## src/rtl/ksz_bus_master.sv

```systemverilog
// KSZ8851 16-bit host-bus engine: command-address cycle then one data read/write cycle.
// Optional KSZ_BYTE_SWAP_EN swaps data bytes on the bus (never the command word).
`timescale 1ns/1ps
module ksz_bus_master #(
  parameter int PULSE_CYCLES    = 2,
  parameter int RECOVERY_CYCLES = 2
) (
  input  logic        clk40m,
  input  logic        reset,
  input  logic [7:0]  offset,
  input  logic        length,
  input  logic        WR,
  input  logic [15:0] writeData,
  input  logic        NewCommand,
  output logic [15:0] readData,
  output logic [3:0]  state,
  output logic        eth_cmd,
  output logic        eth_csn,
  output logic        eth_rdn,
  output logic        eth_wrn,
  output logic [15:0] sd_out,
  output logic        sd_oe,
  input  logic [15:0] sd_in
);

  typedef enum logic [3:0] {
    ADDR0  = 4'd0,
    ADDR1  = 4'd1,
    ADDR2  = 4'd2,
    READ0  = 4'd3,
    READ1  = 4'd4,
    READ2  = 4'd5,
    WRITE0 = 4'd6,
    WRITE1 = 4'd7,
    WRITE2 = 4'd8,
    WAIT   = 4'd9
  } phase_t;

  localparam logic [3:0] PULSE_LD    = 4'(PULSE_CYCLES - 1);
  localparam logic [3:0] RECOVERY_LD = 4'(RECOVERY_CYCLES - 1);

  phase_t      phase_q, phase_d;
  logic [3:0]  cnt_q, cnt_d;
  logic [7:0]  off_q;
  logic        len_q;
  logic        wr_q;
  logic [15:0] wdata_q;

  logic        cmd_d, csn_d, rdn_d, wrn_d, oe_d;
  logic [15:0] sd_out_d;

  function automatic logic [15:0] cmd_word(input logic [7:0] off, input logic len);
    logic [3:0] be;
    if (len) be = off[1] ? 4'b1100 : 4'b0011;
    else     be = 4'b0001 << off[1:0];
    return {be, 4'b0000, off[7:2], 2'b00};
  endfunction

  function automatic logic [15:0] data_swap(input logic [15:0] d);
`ifdef KSZ_BYTE_SWAP_EN
    return {d[7:0], d[15:8]};
`else
    return d;
`endif
  endfunction

  assign state = phase_q;

  always_comb begin
    phase_d = phase_q;
    cnt_d   = cnt_q;
    case (phase_q)
      WAIT:   if (NewCommand) phase_d = ADDR0;
      ADDR0:  begin phase_d = ADDR1; cnt_d = PULSE_LD; end
      ADDR1:  if (cnt_q == 4'd0) phase_d = ADDR2; else cnt_d = cnt_q - 4'd1;
      ADDR2:  phase_d = wr_q ? WRITE0 : READ0;
      READ0:  begin phase_d = READ1; cnt_d = PULSE_LD; end
      READ1:  if (cnt_q == 4'd0) begin phase_d = READ2; cnt_d = RECOVERY_LD; end
              else cnt_d = cnt_q - 4'd1;
      WRITE0: begin phase_d = WRITE1; cnt_d = PULSE_LD; end
      WRITE1: if (cnt_q == 4'd0) begin phase_d = WRITE2; cnt_d = RECOVERY_LD; end
              else cnt_d = cnt_q - 4'd1;
      READ2, WRITE2:
              if (cnt_q == 4'd0) phase_d = NewCommand ? ADDR0 : WAIT;
              else cnt_d = cnt_q - 4'd1;
      default: begin phase_d = WAIT; cnt_d = 4'd0; end
    endcase
  end

  // Pin values are decoded from the upcoming phase so every pin comes straight off a flop.
  always_comb begin
    cmd_d    = 1'b0;
    csn_d    = 1'b1;
    rdn_d    = 1'b1;
    wrn_d    = 1'b1;
    oe_d     = 1'b0;
    sd_out_d = sd_out;
    case (phase_d)
      ADDR0: begin
        cmd_d = 1'b1; csn_d = 1'b0; oe_d = 1'b1;
        sd_out_d = cmd_word(offset, length);
      end
      ADDR1: begin
        cmd_d = 1'b1; csn_d = 1'b0; oe_d = 1'b1; wrn_d = 1'b0;
        if (phase_q == ADDR0) sd_out_d = cmd_word(offset, length);
      end
      ADDR2: begin
        cmd_d = 1'b1; csn_d = 1'b0; oe_d = 1'b1;
        sd_out_d = cmd_word(off_q, len_q);
      end
      READ0:  csn_d = 1'b0;
      READ1:  begin csn_d = 1'b0; rdn_d = 1'b0; end
      WRITE0: begin
        csn_d = 1'b0; oe_d = 1'b1;
        sd_out_d = data_swap(writeData);
      end
      WRITE1: begin
        csn_d = 1'b0; oe_d = 1'b1; wrn_d = 1'b0;
        if (phase_q == WRITE0) sd_out_d = data_swap(wdata_q);
      end
      WRITE2: oe_d = (phase_q == WRITE1);
      default: ;
    endcase
  end

  always_ff @(posedge clk40m or negedge reset) begin
    if (!reset) begin
      phase_q  <= WAIT;
      cnt_q    <= 4'd0;
      off_q    <= 8'd0;
      len_q    <= 1'b0;
      wr_q     <= 1'b0;
      wdata_q  <= 16'd0;
      readData <= 16'd0;
      eth_cmd  <= 1'b0;
      eth_csn  <= 1'b1;
      eth_rdn  <= 1'b1;
      eth_wrn  <= 1'b1;
      sd_oe    <= 1'b0;
      sd_out   <= 16'd0;
    end else begin
      phase_q <= phase_d;
      cnt_q   <= cnt_d;
      if (phase_q == ADDR0) begin
        off_q <= offset;
        len_q <= length;
        wr_q  <= WR;
      end
      // writeData is taken as late as possible so it may depend on the previous readData.
      if (phase_q == ADDR2) wdata_q <= writeData;
      if (phase_q == READ1 && cnt_q == 4'd0) readData <= data_swap(sd_in);
      eth_cmd <= cmd_d;
      eth_csn <= csn_d;
      eth_rdn <= rdn_d;
      eth_wrn <= wrn_d;
      sd_oe   <= oe_d;
      sd_out  <= sd_out_d;
    end
  end

endmodule

```

## config.mk

```make
export PLATFORM = asap7
export DESIGN_NAME = ksz_bus_master
export DESIGN_NICKNAME = d
export VERILOG_FILES = /design/src/rtl/ksz_bus_master.sv
export SDC_FILE = /design/constraint.sdc
export NUM_CORES = 1
export LEC_CHECK = 0
export BUFFER_PORTS_ARGS = -buffer_cell BUFx2_ASAP7_75t_R
export CORE_ASPECT_RATIO = 0.7
export CORE_MARGIN = 2.5
export CORE_UTILIZATION = 60
export CORNER = WC
export CTS_CLUSTER_DIAMETER = 40
export DETAILED_ROUTE_END_ITERATION = 7
export GPL_TIMING_DRIVEN = 0
export MAX_ROUTING_LAYER = M5
export PLACE_DENSITY_LB_ADDON = 0.3
export SLEW_MARGIN = 20
export SYNTH_ARGS = -nofsm -noshare
export SYNTH_HDL_FRONTEND = slang
export SYNTH_SLANG_ARGS = --single-unit
```

## constraint.sdc

```tcl
# times in ps, capacitances in fF
create_clock -name clk40m -period 1296 [get_ports clk40m]
set_input_delay 194.4 -clock clk40m [delete_from_list [all_inputs] [get_ports clk40m]]
set_output_delay 194.4 -clock clk40m [all_outputs]
set_load 10 [all_outputs]
```

# Word-level counts from Yosys, hierarchy flattened
# Cells that the tools add are included.
# totals
elab_cells	75
register_bits	71
inputBits	45
out_inout_bits	41
# op_classes
bitwise	1
eq_ne	19
n_reduce_logical	16
shift	2
add_sub_neg	1
muxes	23
# ops
cell	count
one-hot mux 16 bit (5 select lines)	1
2-to-1 mux 4 bit	12
one-hot mux 4 bit (9 select lines)	1
2-to-1 mux 16 bit	2
== test 4 x 3 -> 1 bit, second input constant	7
== test 4 x 2 -> 1 bit, second input constant	4
one-hot mux 4 bit (4 select lines)	1
== test 4 bit, second input constant	3
logical NOT 4 bit	3
OR reduction 3 bit	3
== test 4 x 1 -> 1 bit, second input constant	2
OR reduction 2 bit	4
left shift 1 x 2 -> 4 bit, first input constant	2
OR reduction 7 bit	1
inequality test 2 bit, second input constant	3
nonzero test 5 bit	1
OR reduction 5 bit	1
2-to-1 mux 1 bit	4
subtractor 4 x 1 -> 4 bit, second input constant	1
2-to-1 mux 3 bit	1
AND reduction 3 bit	1
one-hot mux 1 bit (2 select lines)	1
AND reduction 2 bit	1
logical AND 1 bit	1
inverter 1 bit	1

# Longest topological paths before layout
# Gate-level depths: netlist (run 1).
# depth
ltp_word	6
mapped_depth	9
ltp_nobuf	6

# Worst setup path before layout (run 1)
# Ideal clock, no wire load.
# synth_timing
path_kind	register -> register
from	register phase_q[0] (netlist: state[0])
to	register sd_out[0]
slack_ps	771.6
synth_period_minus_slack_ps	524.4
path_stages_with_launch	9
arrival_time_ps	486.9
required_ps	1258.5
path_buffers	2
setup_time_ps	37.5
cell_sequence	DFFASRHQNx1 INVx1 BUFx3 AOI211x1 OAI21x1 AND4x1 NAND2x1 BUFx2 AOI21x1
# synth_between
elab_chain_len	6
word_cells_on_any_way	27
classes_between	eq/ne (15); mux (7); reduce/logical (5)
# synth_rtl
element	line_no	rtl
start: declaration	42	phase_t phase_q, phase_d;
start signal: assignment	142	phase_q <= phase_d;
== test 4 x 3 -> 1 bit / == test 4 bit (equally long branches)	72	case (phase_q)
OR reduction 2 bit	72	
one-hot mux 4 bit (9 select lines)	72	
== test 4 x 3 -> 1 bit (tied with other cells)	98	case (phase_d)
nonzero test 5 bit (no line) / inequality test 2 bit (equally long branches)	--	
AND reduction 3 bit (no line)	--	
end signal: assignment	157	sd_out <= sd_out_d;
end: declaration	21	output logic [15:0] sd_out,
# Parallel ways exist; a longest one is shown, timed or not.
# A chain may end at the register's enable or synchronous reset.

# Worst setup path after layout (run 1)
# layout_timing
from	register phase_q[0] (netlist: state[0])
to	output port state[0]
# layout_lines
element	line_no	rtl
end: declaration	16	output logic [3:0] state,
# No word-level cell between the ends.

==> results of run 1 <==
[per-layer routing]
metal	global-route usage (%)	part of all wire [%]
M6	-	0
M3	13.6	44
M7	-	0
M2	17.4	35
M5	2.43	4.7
M4	3.03	16
[power by group]
part | switching [mW] | internal (mW) | total, mW
clock network | 0.0195 | 0.0143 | 0.0339
logic | 0.127 | 0.0786 | 0.206
registers | 0.0153 | 0.0859 | 0.101
[per-stage QoR]
stage	cell area (sq um)	utilization, %	instances
final	68.4	79.4	624
after detailed placement	66.5	77.2	608
after CTS	68.4	79.4	624
after global placement	65.8	76.4	606
after global routing	68.4	79.4	624
after floorplan	58.0	-	465
[worst max-delay path: stages (launching register included)]
cell	delay, ps
DFFASRHQNx1	128
INVx1	46
BUFx3	53
BUFx2	68
[final cells by class]
cell class	count	area, sq um
Buffer	26	2.06
Clock buffer	11	1.17
Timing Repair Buffer	87	6.87
Sequential cell	71	26.9
Clock inverter	5	0.700
Fill cell	414	17.8
Tap cell	56	1.63
Inverter	73	3.22
Tie cell	71	3.11
Multi-Input combinational cell	224	22.7
[cells in the final DEF (no fill, tap or decap), types with 7 or more instances in the layout]
master | netlist | layout
DFFASRHQNx1 | 71 | 71
INVx1 | 71 | 71
AOI22x1 | 7 | 7
AND4x1 | 7 | 7
NAND2x1 | 11 | 11
BUFx4 | 0 | 10
TIEHIx1 | 1 | 71
AND3x1 | 14 | 14
NOR2x1 | 32 | 32
AO21x1 | 64 | 64
AND2x2 | 18 | 18
BUFx2 | 19 | 104
AOI21x1 | 8 | 8
OA21x2 | 18 | 18
[registers in the layout (all words and copies together), names as in the netlist, 4 cells and up]
register	flops
cnt_q	4
state	4
wdata_q	16
readData	16
sd_out	16
off_q	8
[path summary, 6_finish.rpt]
kind	from	end	slack, ps	cells past startpoint
worst min register to register	sd_out[1]$_DFFE_PN0P_	sd_out[1]$_DFFE_PN0P_	83	1
min in group asynchronous	reset	cnt_q[0]$_DFFE_PN0P_	104	1
worst min-delay path	sd_out[1]$_DFFE_PN0P_	sd_out[1]$_DFFE_PN0P_	83	1
max in group asynchronous	reset	state[3]$_DFF_PN1_	1082	2
worst max-delay path	state[0]$_DFF_PN1_	state[0]	712	3
worst max register to register	state[0]$_DFF_PN1_	sd_out[9]$_DFFE_PN0P_	730	8
[cells by family (layout without fill, tap and decap cells)]
| family | count (synthesis) | in the layout | synth area share (%) |
|---|---|---|---|
| AO/OA/AOI/OAI | 124 | 124 | 24.1 |
| XOR/XNOR | 1 | 1 | 0.292 |
| adder cells (fa/ha/maj) | 1 | 1 | 0.239 |
| buffers and inverters | 99 | 202 | 9.61 |
| flip-flops | 71 | 71 | 49.0 |
| other | 1 | 71 | 0.0796 |
| AND/OR/NAND/NOR | 98 | 98 | 16.7 |
==> qor.yml, run 1 <==
sta:
  grt_setup_unrepaired: "no"
  maxSlewViolCount: 0
  period_share_pct: 45.0
  fin_crit_ps: 584
  hold_viol: 0
  timing.hold.ws_ps: 82.7
  fmax_ghz: 1.71
  tightest_slew_ps: 94.9
  max_slew_margin_pct: 70.3
  setup-violations-final: 0
  fin_ws_ps: 712
  skew_ps: 7.00
  final.setup.tns_ps: 0
finish:
  nNetsFinal: 608
  syn_to_final_growth_pct: 24.4
  num_antenna_cells: 0
  layout-drive-gt1-share_pct: 32.6
detailed_routing:
  wl_m2_um: 448
  drc: 0
  drt-total-wl_um: 1290
  num_vias: 4263
  viasPerCell: 6.83
  wl_m4_um: 205
  dr_wl_m3_um: 570
  drtPass1Iterations: 4
  final_antenna_net_count: 0
  wl_per_cell_um: 2.06
  dr.first_iter.drc_count: 113
clocking:
  cts-root-buf: "BUFx4"
  tritoncts: "done"
  cts_resized: 0
  clock-sinks: 71
  cts_setup_buffers: 0
  cts_inserted_buffers: 9
  htree_levels: 3
  clock_path_buffers: 2
  clk_pin_slew_ps: 37
  clock_latency_ps: 93
  hold_buffers: 0
power_and_ir_drop:
  p_leak_nw: 646
  total_power_uw: 342
  power.density_nw_per_um2: 5000
  ir_drop_v: 0.00128
place:
  gp_congestion: 0.637
  detailedPlace.worstSlack_ps: 711
  io_buffers: 85
  hpwl_um: 1010
logic_synthesis:
  synthCells: 395
  synth_cell_types: 35
  synth_ff_type: "DFFASRHQNx1"
  syn_area_per_cell_sq_um: 0.139
  synth_common_cells: "DFFASRHQNx1, INVx1, AO21x1, NOR2x1, BUFx2"
  yosys_warnings: 1
  synth.largest_area_cell: "DFFASRHQNx1"
  async_reset_ff_share_pct: 100
  netlist_area_sq_um: 54.9
  synthTopCellsByArea: "DFFASRHQNx1, AO21x1, INVx1"
  netlist.area_leader.share_pct: 49.0
  ys_seq_elements: 71
  ys_seq_area_share_pct: 49.0
global_routing:
  grt_max_degree: 32
  grt_usage_pct: 9.71
  grt_overflow: 0
  grt_pass1_vias: 3833
  grt_pass1_wl_um: 2030
critical_path:
  required_ps: 1102
  end_kind: "output port"
  cp-start-kind: "register"
  crit_path_max_fanout: 10
  crit_type: "register to output port"
  worstPathArrival_ps: 389
die:
  fp.coreArea_sq_um: 86.1
  chipHeight_um: 13.0
  die_area_sq_um: 214
  rows: 28
  pin_count: 86
  die_x_um: 16.4
  start_util_pct: 63.8
flow_run:
  drv_cap: 0
hold_path:
  hp-class: "register to register"
status:
  status: "completed"
No activity file was read; power rests on OpenSTA's default activity.
==> run 2, diff against run 1 <==
CORE_UTILIZATION = 51   (was 60)
clock period = 530 ps   (was 1296 ps; I/O delays follow)
==> run 2 against run 1 <==
- die area grew 11%
- largest power group unchanged
- utilization shrank 13 points
- worst hold slack lost 75 ps
- final area grew 0.83%
==> qor.yml, run 2 (synthesis results as in run 1) <==
detailed_routing:
  num_vias: 4188  # -1.8%
  drtPass1Iterations: 4  # unchanged
  drt-total-wl_um: 1280  # -0.39%
  viasPerCell: 6.58  # -3.6%
  drc: 0  # unchanged
  final_antenna_net_count: 0  # unchanged
  wl_per_cell_um: 2.01  # -2.3%
  dr.first_iter.drc_count: 94  # -17%
finish:
  num_antenna_cells: 0  # unchanged
  largestRegisters: "readData: 16 flops, sd_out: 16 flops, wdata_q: 16 flops"
  nFillCells: 570  # +38%
  syn_to_final_growth_pct: 25.5
  final_cell_mix: "BUFx2, INVx1, DFFASRHQNx1, TIEHIx1, AO21x1"
  finalNonFillerCells: 636  # +1.9%
  layout-drive-gt1-share_pct: 33.6  # +1.1 points
  final_common_cell: "BUFx2"
  nNetsFinal: 614  # +0.99%
  fin_area_sq_um: 68.9  # +0.83%
clocking:
  htree_levels: 3  # unchanged
  cts-root-buf: "BUFx4"
  clock-sinks: 71  # unchanged
  clock_path_buffers: 2  # unchanged
  cts_inserted_buffers: 9  # unchanged
  clock_latency_ps: 93  # about the same
  tritoncts: "done"
  clk_pin_slew_ps: 35  # -2 ps
sta:
  grt_setup_unrepaired: "no"
  max_slew_margin_pct: 70.8  # +0.47 points
  period_share_pct: 96.6
  tightest_slew_ps: 93.4  # -1.51 ps
  setup-violations-final: 0  # unchanged
  fin_crit_ps: 512
  hold_viol: 0  # unchanged
  fmax_ghz: 1.95
  skew_ps: 6.40  # -0.602 ps
  maxSlewViolCount: 0  # unchanged
  fin_ws_ps: 18.1  # -694 ps
power_and_ir_drop:
  p_leak_nw: 658  # +1.9%
  power.density_nw_per_um2: 12200  # +140%
  ir_drop_v: 0.00278  # +120%
place:
  gp_congestion: 0.638  # about the same
  hpwl_um: 1010  # -0.15%
  io_buffers: 85  # unchanged
  placed_cells: 614  # +0.99%
  detailedPlace.worstSlack_ps: -19.1  # -730 ps
  dpl_cell_area_sq_um: 66.7  # +0.26%
global_routing:
  grt_max_degree: 33  # +3.1%
  grt_pass1_vias: 3829  # -0.10%
  grt_overflow: 0  # unchanged
  grt_usage_pct: 8.46  # -1.2 points
  grt_pass1_wl_um: 2000  # -1.5%
die:
  rows: 31  # +11%
  die_x_um: 17.4  # +5.9%
  fp.coreArea_sq_um: 104  # +20%
  die_area_sq_um: 238  # +11%
  pin_count: 86  # unchanged
  start_util_pct: 53.1  # -11 points
  chipHeight_um: 13.7  # +5.2%
critical_path:
  r2r_start: "state[1]$_DFF_PN0_"
  worst_path_most_repeated_cell: "BUFx3"
  crit_type: "register to register"
  path_depth: 8  # +5
  r2r_slack_ps: 18  # -712 ps
  path_buf_inv: 2  # -1
  ff2ff_path_depth: 8  # unchanged
  reg2reg_to: "sd_out[12]$_DFFE_PN0P_"
  cp_slowest_cell: "DFFASRHQNx1"
  worstPathArrival_ps: 576  # +187 ps
  end_kind: "register"
  cp-start-kind: "register"
  crit_path_max_fanout: 10  # unchanged
  critPathTopFamily: "simple AND/OR/NAND/NOR gates"
  required_ps: 594  # -508 ps
  critPathMaxStageDelay_ps: 110  # -18 ps
  path_cells: "BUFx3, NOR2x1, OAI21x1, OR3x1, AND4x2, NAND2x1, BUFx3, OA21x2"
status:
  status: "completed"
hold_path:
  hp-class: "input port to asynchronous set/reset pin"
flow_run:
  drv_cap: 0  # unchanged
==> run 2: cell types whose count changed in the layout (fill, tap and decap cells not counted), moves of 2 or more <==
cell | before | now
BUFx3 | 6 | 8
INVx3 | 1 | 3
BUFx2 | 104 | 107
AND4x2 | 0 | 2
BUFx10 | 0 | 2
AND4x1 | 7 | 5
==> run 2: layer usage <==
metal | vias up | wire, um | GRT usage [%]
M7 | - | 0 | -
M6 | 0 | 0 | -
M5 | 0 | 68 | 2.91
M4 | 58 | 196 | 3.00
M3 | 322 | 544 | 11.2
M2 | 2220 | 471 | 15.0
M1 | 1588 | - | -
==> run 2: where the power goes <==
part / internal [mW] / total, mW / leakage [nW] / switching (mW)
logic: 0.197 / 0.511 / 465 / 0.313
clock network: 0.0404 / 0.0844 / 29.2 / 0.0440
registers: 0.210 / 0.245 / 164 / 0.0344
total: 0.448 / 0.840 / 658 / 0.392
==> run 2: layout make-up <==
type	instances	area (sq um)	share of cell area (%)
Tie cell	71	3.11	4.51
Clock inverter	4	0.321	0.465
Timing Repair Buffer	93	7.30	10.6
Clock buffer	12	1.40	2.03
Tap cell	62	1.81	2.62
Buffer	26	2.13	3.09
Sequential cell	71	26.9	39.0
Multi-Input combinational cell	224	22.7	33.0
Inverter	73	3.22	4.67
==> run 2: timing repair <==
| action | 4_1_cts | 5_1_grt |
|---|---|---|
| setup buffers | 1 | 4 |
| hold endpoints to repair | 8 | 0 |
| resized for setup | 3 | 3 |
| hold buffers | 1 | 0 |
| endpoints found under the setup margin | 12 | 12 |
==> run 2: how the worst max path moves through the flow <==
stage	start	end	slack (ps)
after detailed placement	state[0]$_DFF_PN1_	sd_out[1]$_DFFE_PN0P_	-19
final	state[1]$_DFF_PN0_	sd_out[12]$_DFFE_PN0P_	18
after global routing	state[1]$_DFF_PN0_	sd_out[6]$_DFFE_PN0P_	1
after global placement	state[0]$_DFF_PN1_	sd_out[11]$_DFFE_PN0P_	-17
after floorplan	state[0]$_DFF_PN1_	sd_out[0]$_DFFE_PN0P_	6
after CTS	cnt_q[0]$_DFFE_PN0P_	sd_out[14]$_DFFE_PN0P_	7
==> run 2: metrics by stage <==
stage	hold slack (ps)	power [mW]	utilization, %	TNS [ps]
2_1_floorplan	36.7	0.666	-	0
3_3_place_gp	84.5	0.745	63.8	-142
3_5_place_dp	85.4	0.752	64.4	-158
4_1_cts	6.41	0.838	66.3	0
5_1_grt	4.37	0.871	66.6	0
6_report	7.73	0.840	66.6	0
==> run 3, diff against run 2 <==
--- a/config.mk
+++ b/config.mk
@@ -6,4 +6,5 @@
 export NUM_CORES = 1
 export LEC_CHECK = 0
+export ABC_AREA = 1
 export BUFFER_PORTS_ARGS = -buffer_cell BUFx2_ASAP7_75t_R
 export CORE_ASPECT_RATIO = 0.7
@@ -20,2 +21,3 @@
 export SYNTH_HDL_FRONTEND = slang
 export SYNTH_SLANG_ARGS = --single-unit
+export TNS_END_PERCENT = 50
--- a/constraint.sdc
+++ b/constraint.sdc
@@ -3,3 +3,3 @@
 set_input_delay 79.5 -clock clk40m [delete_from_list [all_inputs] [get_ports clk40m]]
 set_output_delay 79.5 -clock clk40m [all_outputs]
-set_load 10 [all_outputs]
+set_load 0.5 [all_outputs]
==> run 3 against run 2 <==
- total power grew 3.5%
- combinational power grew 8.8%
- final area rose by 12%
- maximum frequency down 2.2%
- synthesized cell count grew 11%
- register-to-register slack got worse by 11 ps
- critical endpoint is now sd_out[7]$_DFFE_PN0P_
- largest cell class is now multi-input gates
- largest power group unchanged
- highest routed layer unchanged
==> qor.yml, run 3 <==
status:
  status: "completed"
power_and_ir_drop:
  power_frac_comb_pct: 63.9  # +3.1 points
  p_leak_nw: 795  # +21%
  total_power_uw: 870  # +3.5%
  p_switching_uw: 388  # -0.95%
  sw_frac_of_total_pct: 44.6  # -2.0 points
  power.density_nw_per_um2: 11300  # -7.6%
  clkPwrFrac_pct: 10.3  # +0.3 points
  pwr-share-seq_pct: 25.8  # -3.3 points
  intPower_uw: 481  # +7.4%
  ir_drop_v: 0.00357  # +28%
logic_synthesis:
  async_reset_ff_share_pct: 100  # unchanged
  synthTopCellsByArea: "DFFASRHQNx1, OAI21x1, NOR2x1"
  synth_common_cells: "DFFASRHQNx1, INVx1, NOR2x1, AO21x1, OAI21x1"
  synth_cell_types: 34  # -2.9%
  synth_ff_type: "DFFASRHQNx1"
  synth.largest_area_cell: "DFFASRHQNx1"
  synth_most_common_cell: "DFFASRHQNx1"
  netlist_area_sq_um: 61.2  # +11%
  syn_area_per_cell_sq_um: 0.139  # +0.17%
  synthCells: 439  # +11%
  ys_seq_elements: 71  # unchanged
  yosys_warnings: 1  # unchanged
  ys_seq_area_share_pct: 44.0  # -5.0 points
  netlist.area_leader.share_pct: 44.0  # -5.0 points
sta:
  fin_ws_ps: 6.82  # -11.3 ps
  period_share_pct: 98.7  # +2.1 points
  maxSlewViolCount: 0  # unchanged
  grt_setup_unrepaired: "yes"
  tightest_slew_ps: 101  # +7.70 ps
  hold_viol: 0  # unchanged
  fmax_ghz: 1.91  # -2.2%
  fin_crit_ps: 523  # +11.3 ps
  setup-violations-final: 0  # unchanged
  skew_ps: 5.72  # -0.675 ps
  max_slew_margin_pct: 68.4  # -2.4 points
finish:
  final_cell_mix: "BUFx2, DFFASRHQNx1, TIEHIx1"
  nNetsFinal: 682  # +11%
  num_antenna_cells: 0  # unchanged
  final_common_cell: "BUFx2"
  final_core_util_pct: 66.6  # about the same
  largestRegisters: "readData: 16 flops, sd_out: 16 flops, wdata_q: 16 flops"
  layout-drive-gt1-share_pct: 32.1  # -1.5 points
  syn_to_final_growth_pct: 26.2
clocking:
  clk_pin_slew_ps: 35  # about the same
  cts_inserted_buffers: 9  # unchanged
  clock_latency_ps: 92  # about the same
  clock-sinks: 71  # unchanged
  htree_levels: 3  # unchanged
  clock_path_buffers: 2  # unchanged
  cts-root-buf: "BUFx4"
  tritoncts: "done"
critical_path:
  crit_path_max_fanout: 10  # unchanged
  worstPathArrival_ps: 586  # +10 ps
  r2r_slack_ps: 7  # -11 ps
  worst_path_most_repeated_cell: "OAI21x1"
  critPathMaxStageDelay_ps: 96  # -14 ps
  crit_type: "register to register"
  path_cells: "BUFx12, NAND2x2, INVx4, NAND2x1, OAI21x1, NOR2x2, AND2x2, NAND2x1, OAI21x1, NAND2x2, BUFx12f, OAI21x1"
  cp-start-kind: "register"
  cp_slowest_cell: "DFFASRHQNx1"
  required_ps: 593  # about the same
  end_kind: "register"
  path_buf_inv: 3  # +1
  critPathTopFamily: "simple AND/OR/NAND/NOR gates"
detailed_routing:
  wl_per_cell_um: 2.03  # +0.71%
  viasPerCell: 6.51  # -1.1%
  drc: 0  # unchanged
  drtPass1Iterations: 4  # unchanged
  drt-total-wl_um: 1440  # +12%
  dr.first_iter.drc_count: 127  # +35%
  final_antenna_net_count: 0  # unchanged
  num_vias: 4609  # +10%
die:
  die_x_um: 18.1  # +3.9%
  fp.coreArea_sq_um: 116  # +12%
  rows: 33  # +6.5%
  pin_count: 86  # unchanged
  chipHeight_um: 14.2  # +3.5%
  start_util_pct: 52.7  # -0.33 points
  die_area_sq_um: 256  # +7.6%
place:
  hpwl_um: 1120  # +11%
  gp_congestion: 0.615  # -3.5%
  detailedPlace.worstSlack_ps: -51.5  # -32.3 ps
  io_buffers: 85  # unchanged
global_routing:
  grt_pass1_vias: 4197  # +9.6%
  grt_usage_pct: 8.95  # +0.49 points
  grt_overflow: 0  # unchanged
  grt_pass1_wl_um: 2220  # +11%
  grt_max_degree: 30  # -9.1%
hold_path:
  hp-class: "input port to register"
flow_run:
  drv_cap: 0  # unchanged
run 3: changes by cell type after synthesis, sizes merged, moves of 9 or more:
cell and delta:
NAND2 +25, AND3 +13, NOR2 +30, OA21 -9, AO21 -14, AND2 -10, OAI21 +38
run 3: kinds of logic after synthesis:
group	Yosys count	synth area share, %
AOI/OAI and AO/OA	129	23.1
buffers and inverters	98	10.2
DFF	71	44.0
other	1	0.0715
and+or+nand+nor	140	22.6
run 3: path summary, 6_finish.rpt:
check | to | from | cells past startpoint
min in group asynchronous | sd_out[13]$_DFFE_PN0P_ | reset | 2
worst min-delay path | wdata_q[6]$_DFFE_PN0P_ | writeData[6] | 2
max in group asynchronous | sd_out[3]$_DFFE_PN0P_ | reset | 4
worst max register to register | sd_out[7]$_DFFE_PN0P_ | state[2]$_DFF_PN0_ | 12
worst min register to register | sd_out[12]$_DFFE_PN0P_ | sd_out[12]$_DFFE_PN0P_ | 3
worst max-delay path | sd_out[7]$_DFFE_PN0P_ | state[2]$_DFF_PN0_ | 12
run 3: metal layers:
layer,wire [um],GRT usage (%),up-vias
M7,0,-,-
M6,0,-,0
M5,83,2.54,0
M4,244,4.57,72
M3,604,11.8,357
M2,503,15.1,2444
M1,-,-,1736
run 3: repair_timing:
action	CTS	global route
gates resized for setup	1	2
cloned	0	0
hold endpoints to repair	16	0
setup endpoints to repair	16	19
hold buffers	1	0
pin swaps	2	14
setup buffers	11	18
run 3: through the flow:
step	setup TNS (ps)	hold slack, ps	cells	instance area, sq um
after global placement	-444	94.0	660	72.3
final	0	14.3	708	77.2
after detailed placement	-539	95.7	662	73.0
after CTS	0	11.7	690	75.8
after floorplan	0	36.7	509	64.2
after global routing	-25.2	5.61	708	77.2
run 3: power by group through the flow:
stage                     Combinational, mW  Clock [mW]  Sequential, mW
after floorplan                       0.414           0           0.226
after global placement                0.502           0           0.228
after detailed placement              0.509           0           0.229
after CTS                             0.535      0.0907           0.225
after global routing                  0.584      0.0949           0.227
final                                 0.556      0.0898           0.224
run 3: final cells by class:
cell class | count | area [sq um]
inverters | 76 | 3.72
clock buffers | 13 | 1.55
multi-input cells | 269 | 28.0
well taps | 66 | 1.92
plain buffers | 22 | 2.54
fillers | 589 | 38.8
repair buffers | 117 | 9.19
tie cells | 71 | 3.11
flip-flops and latches | 71 | 26.9
clock inverters | 3 | 0.292
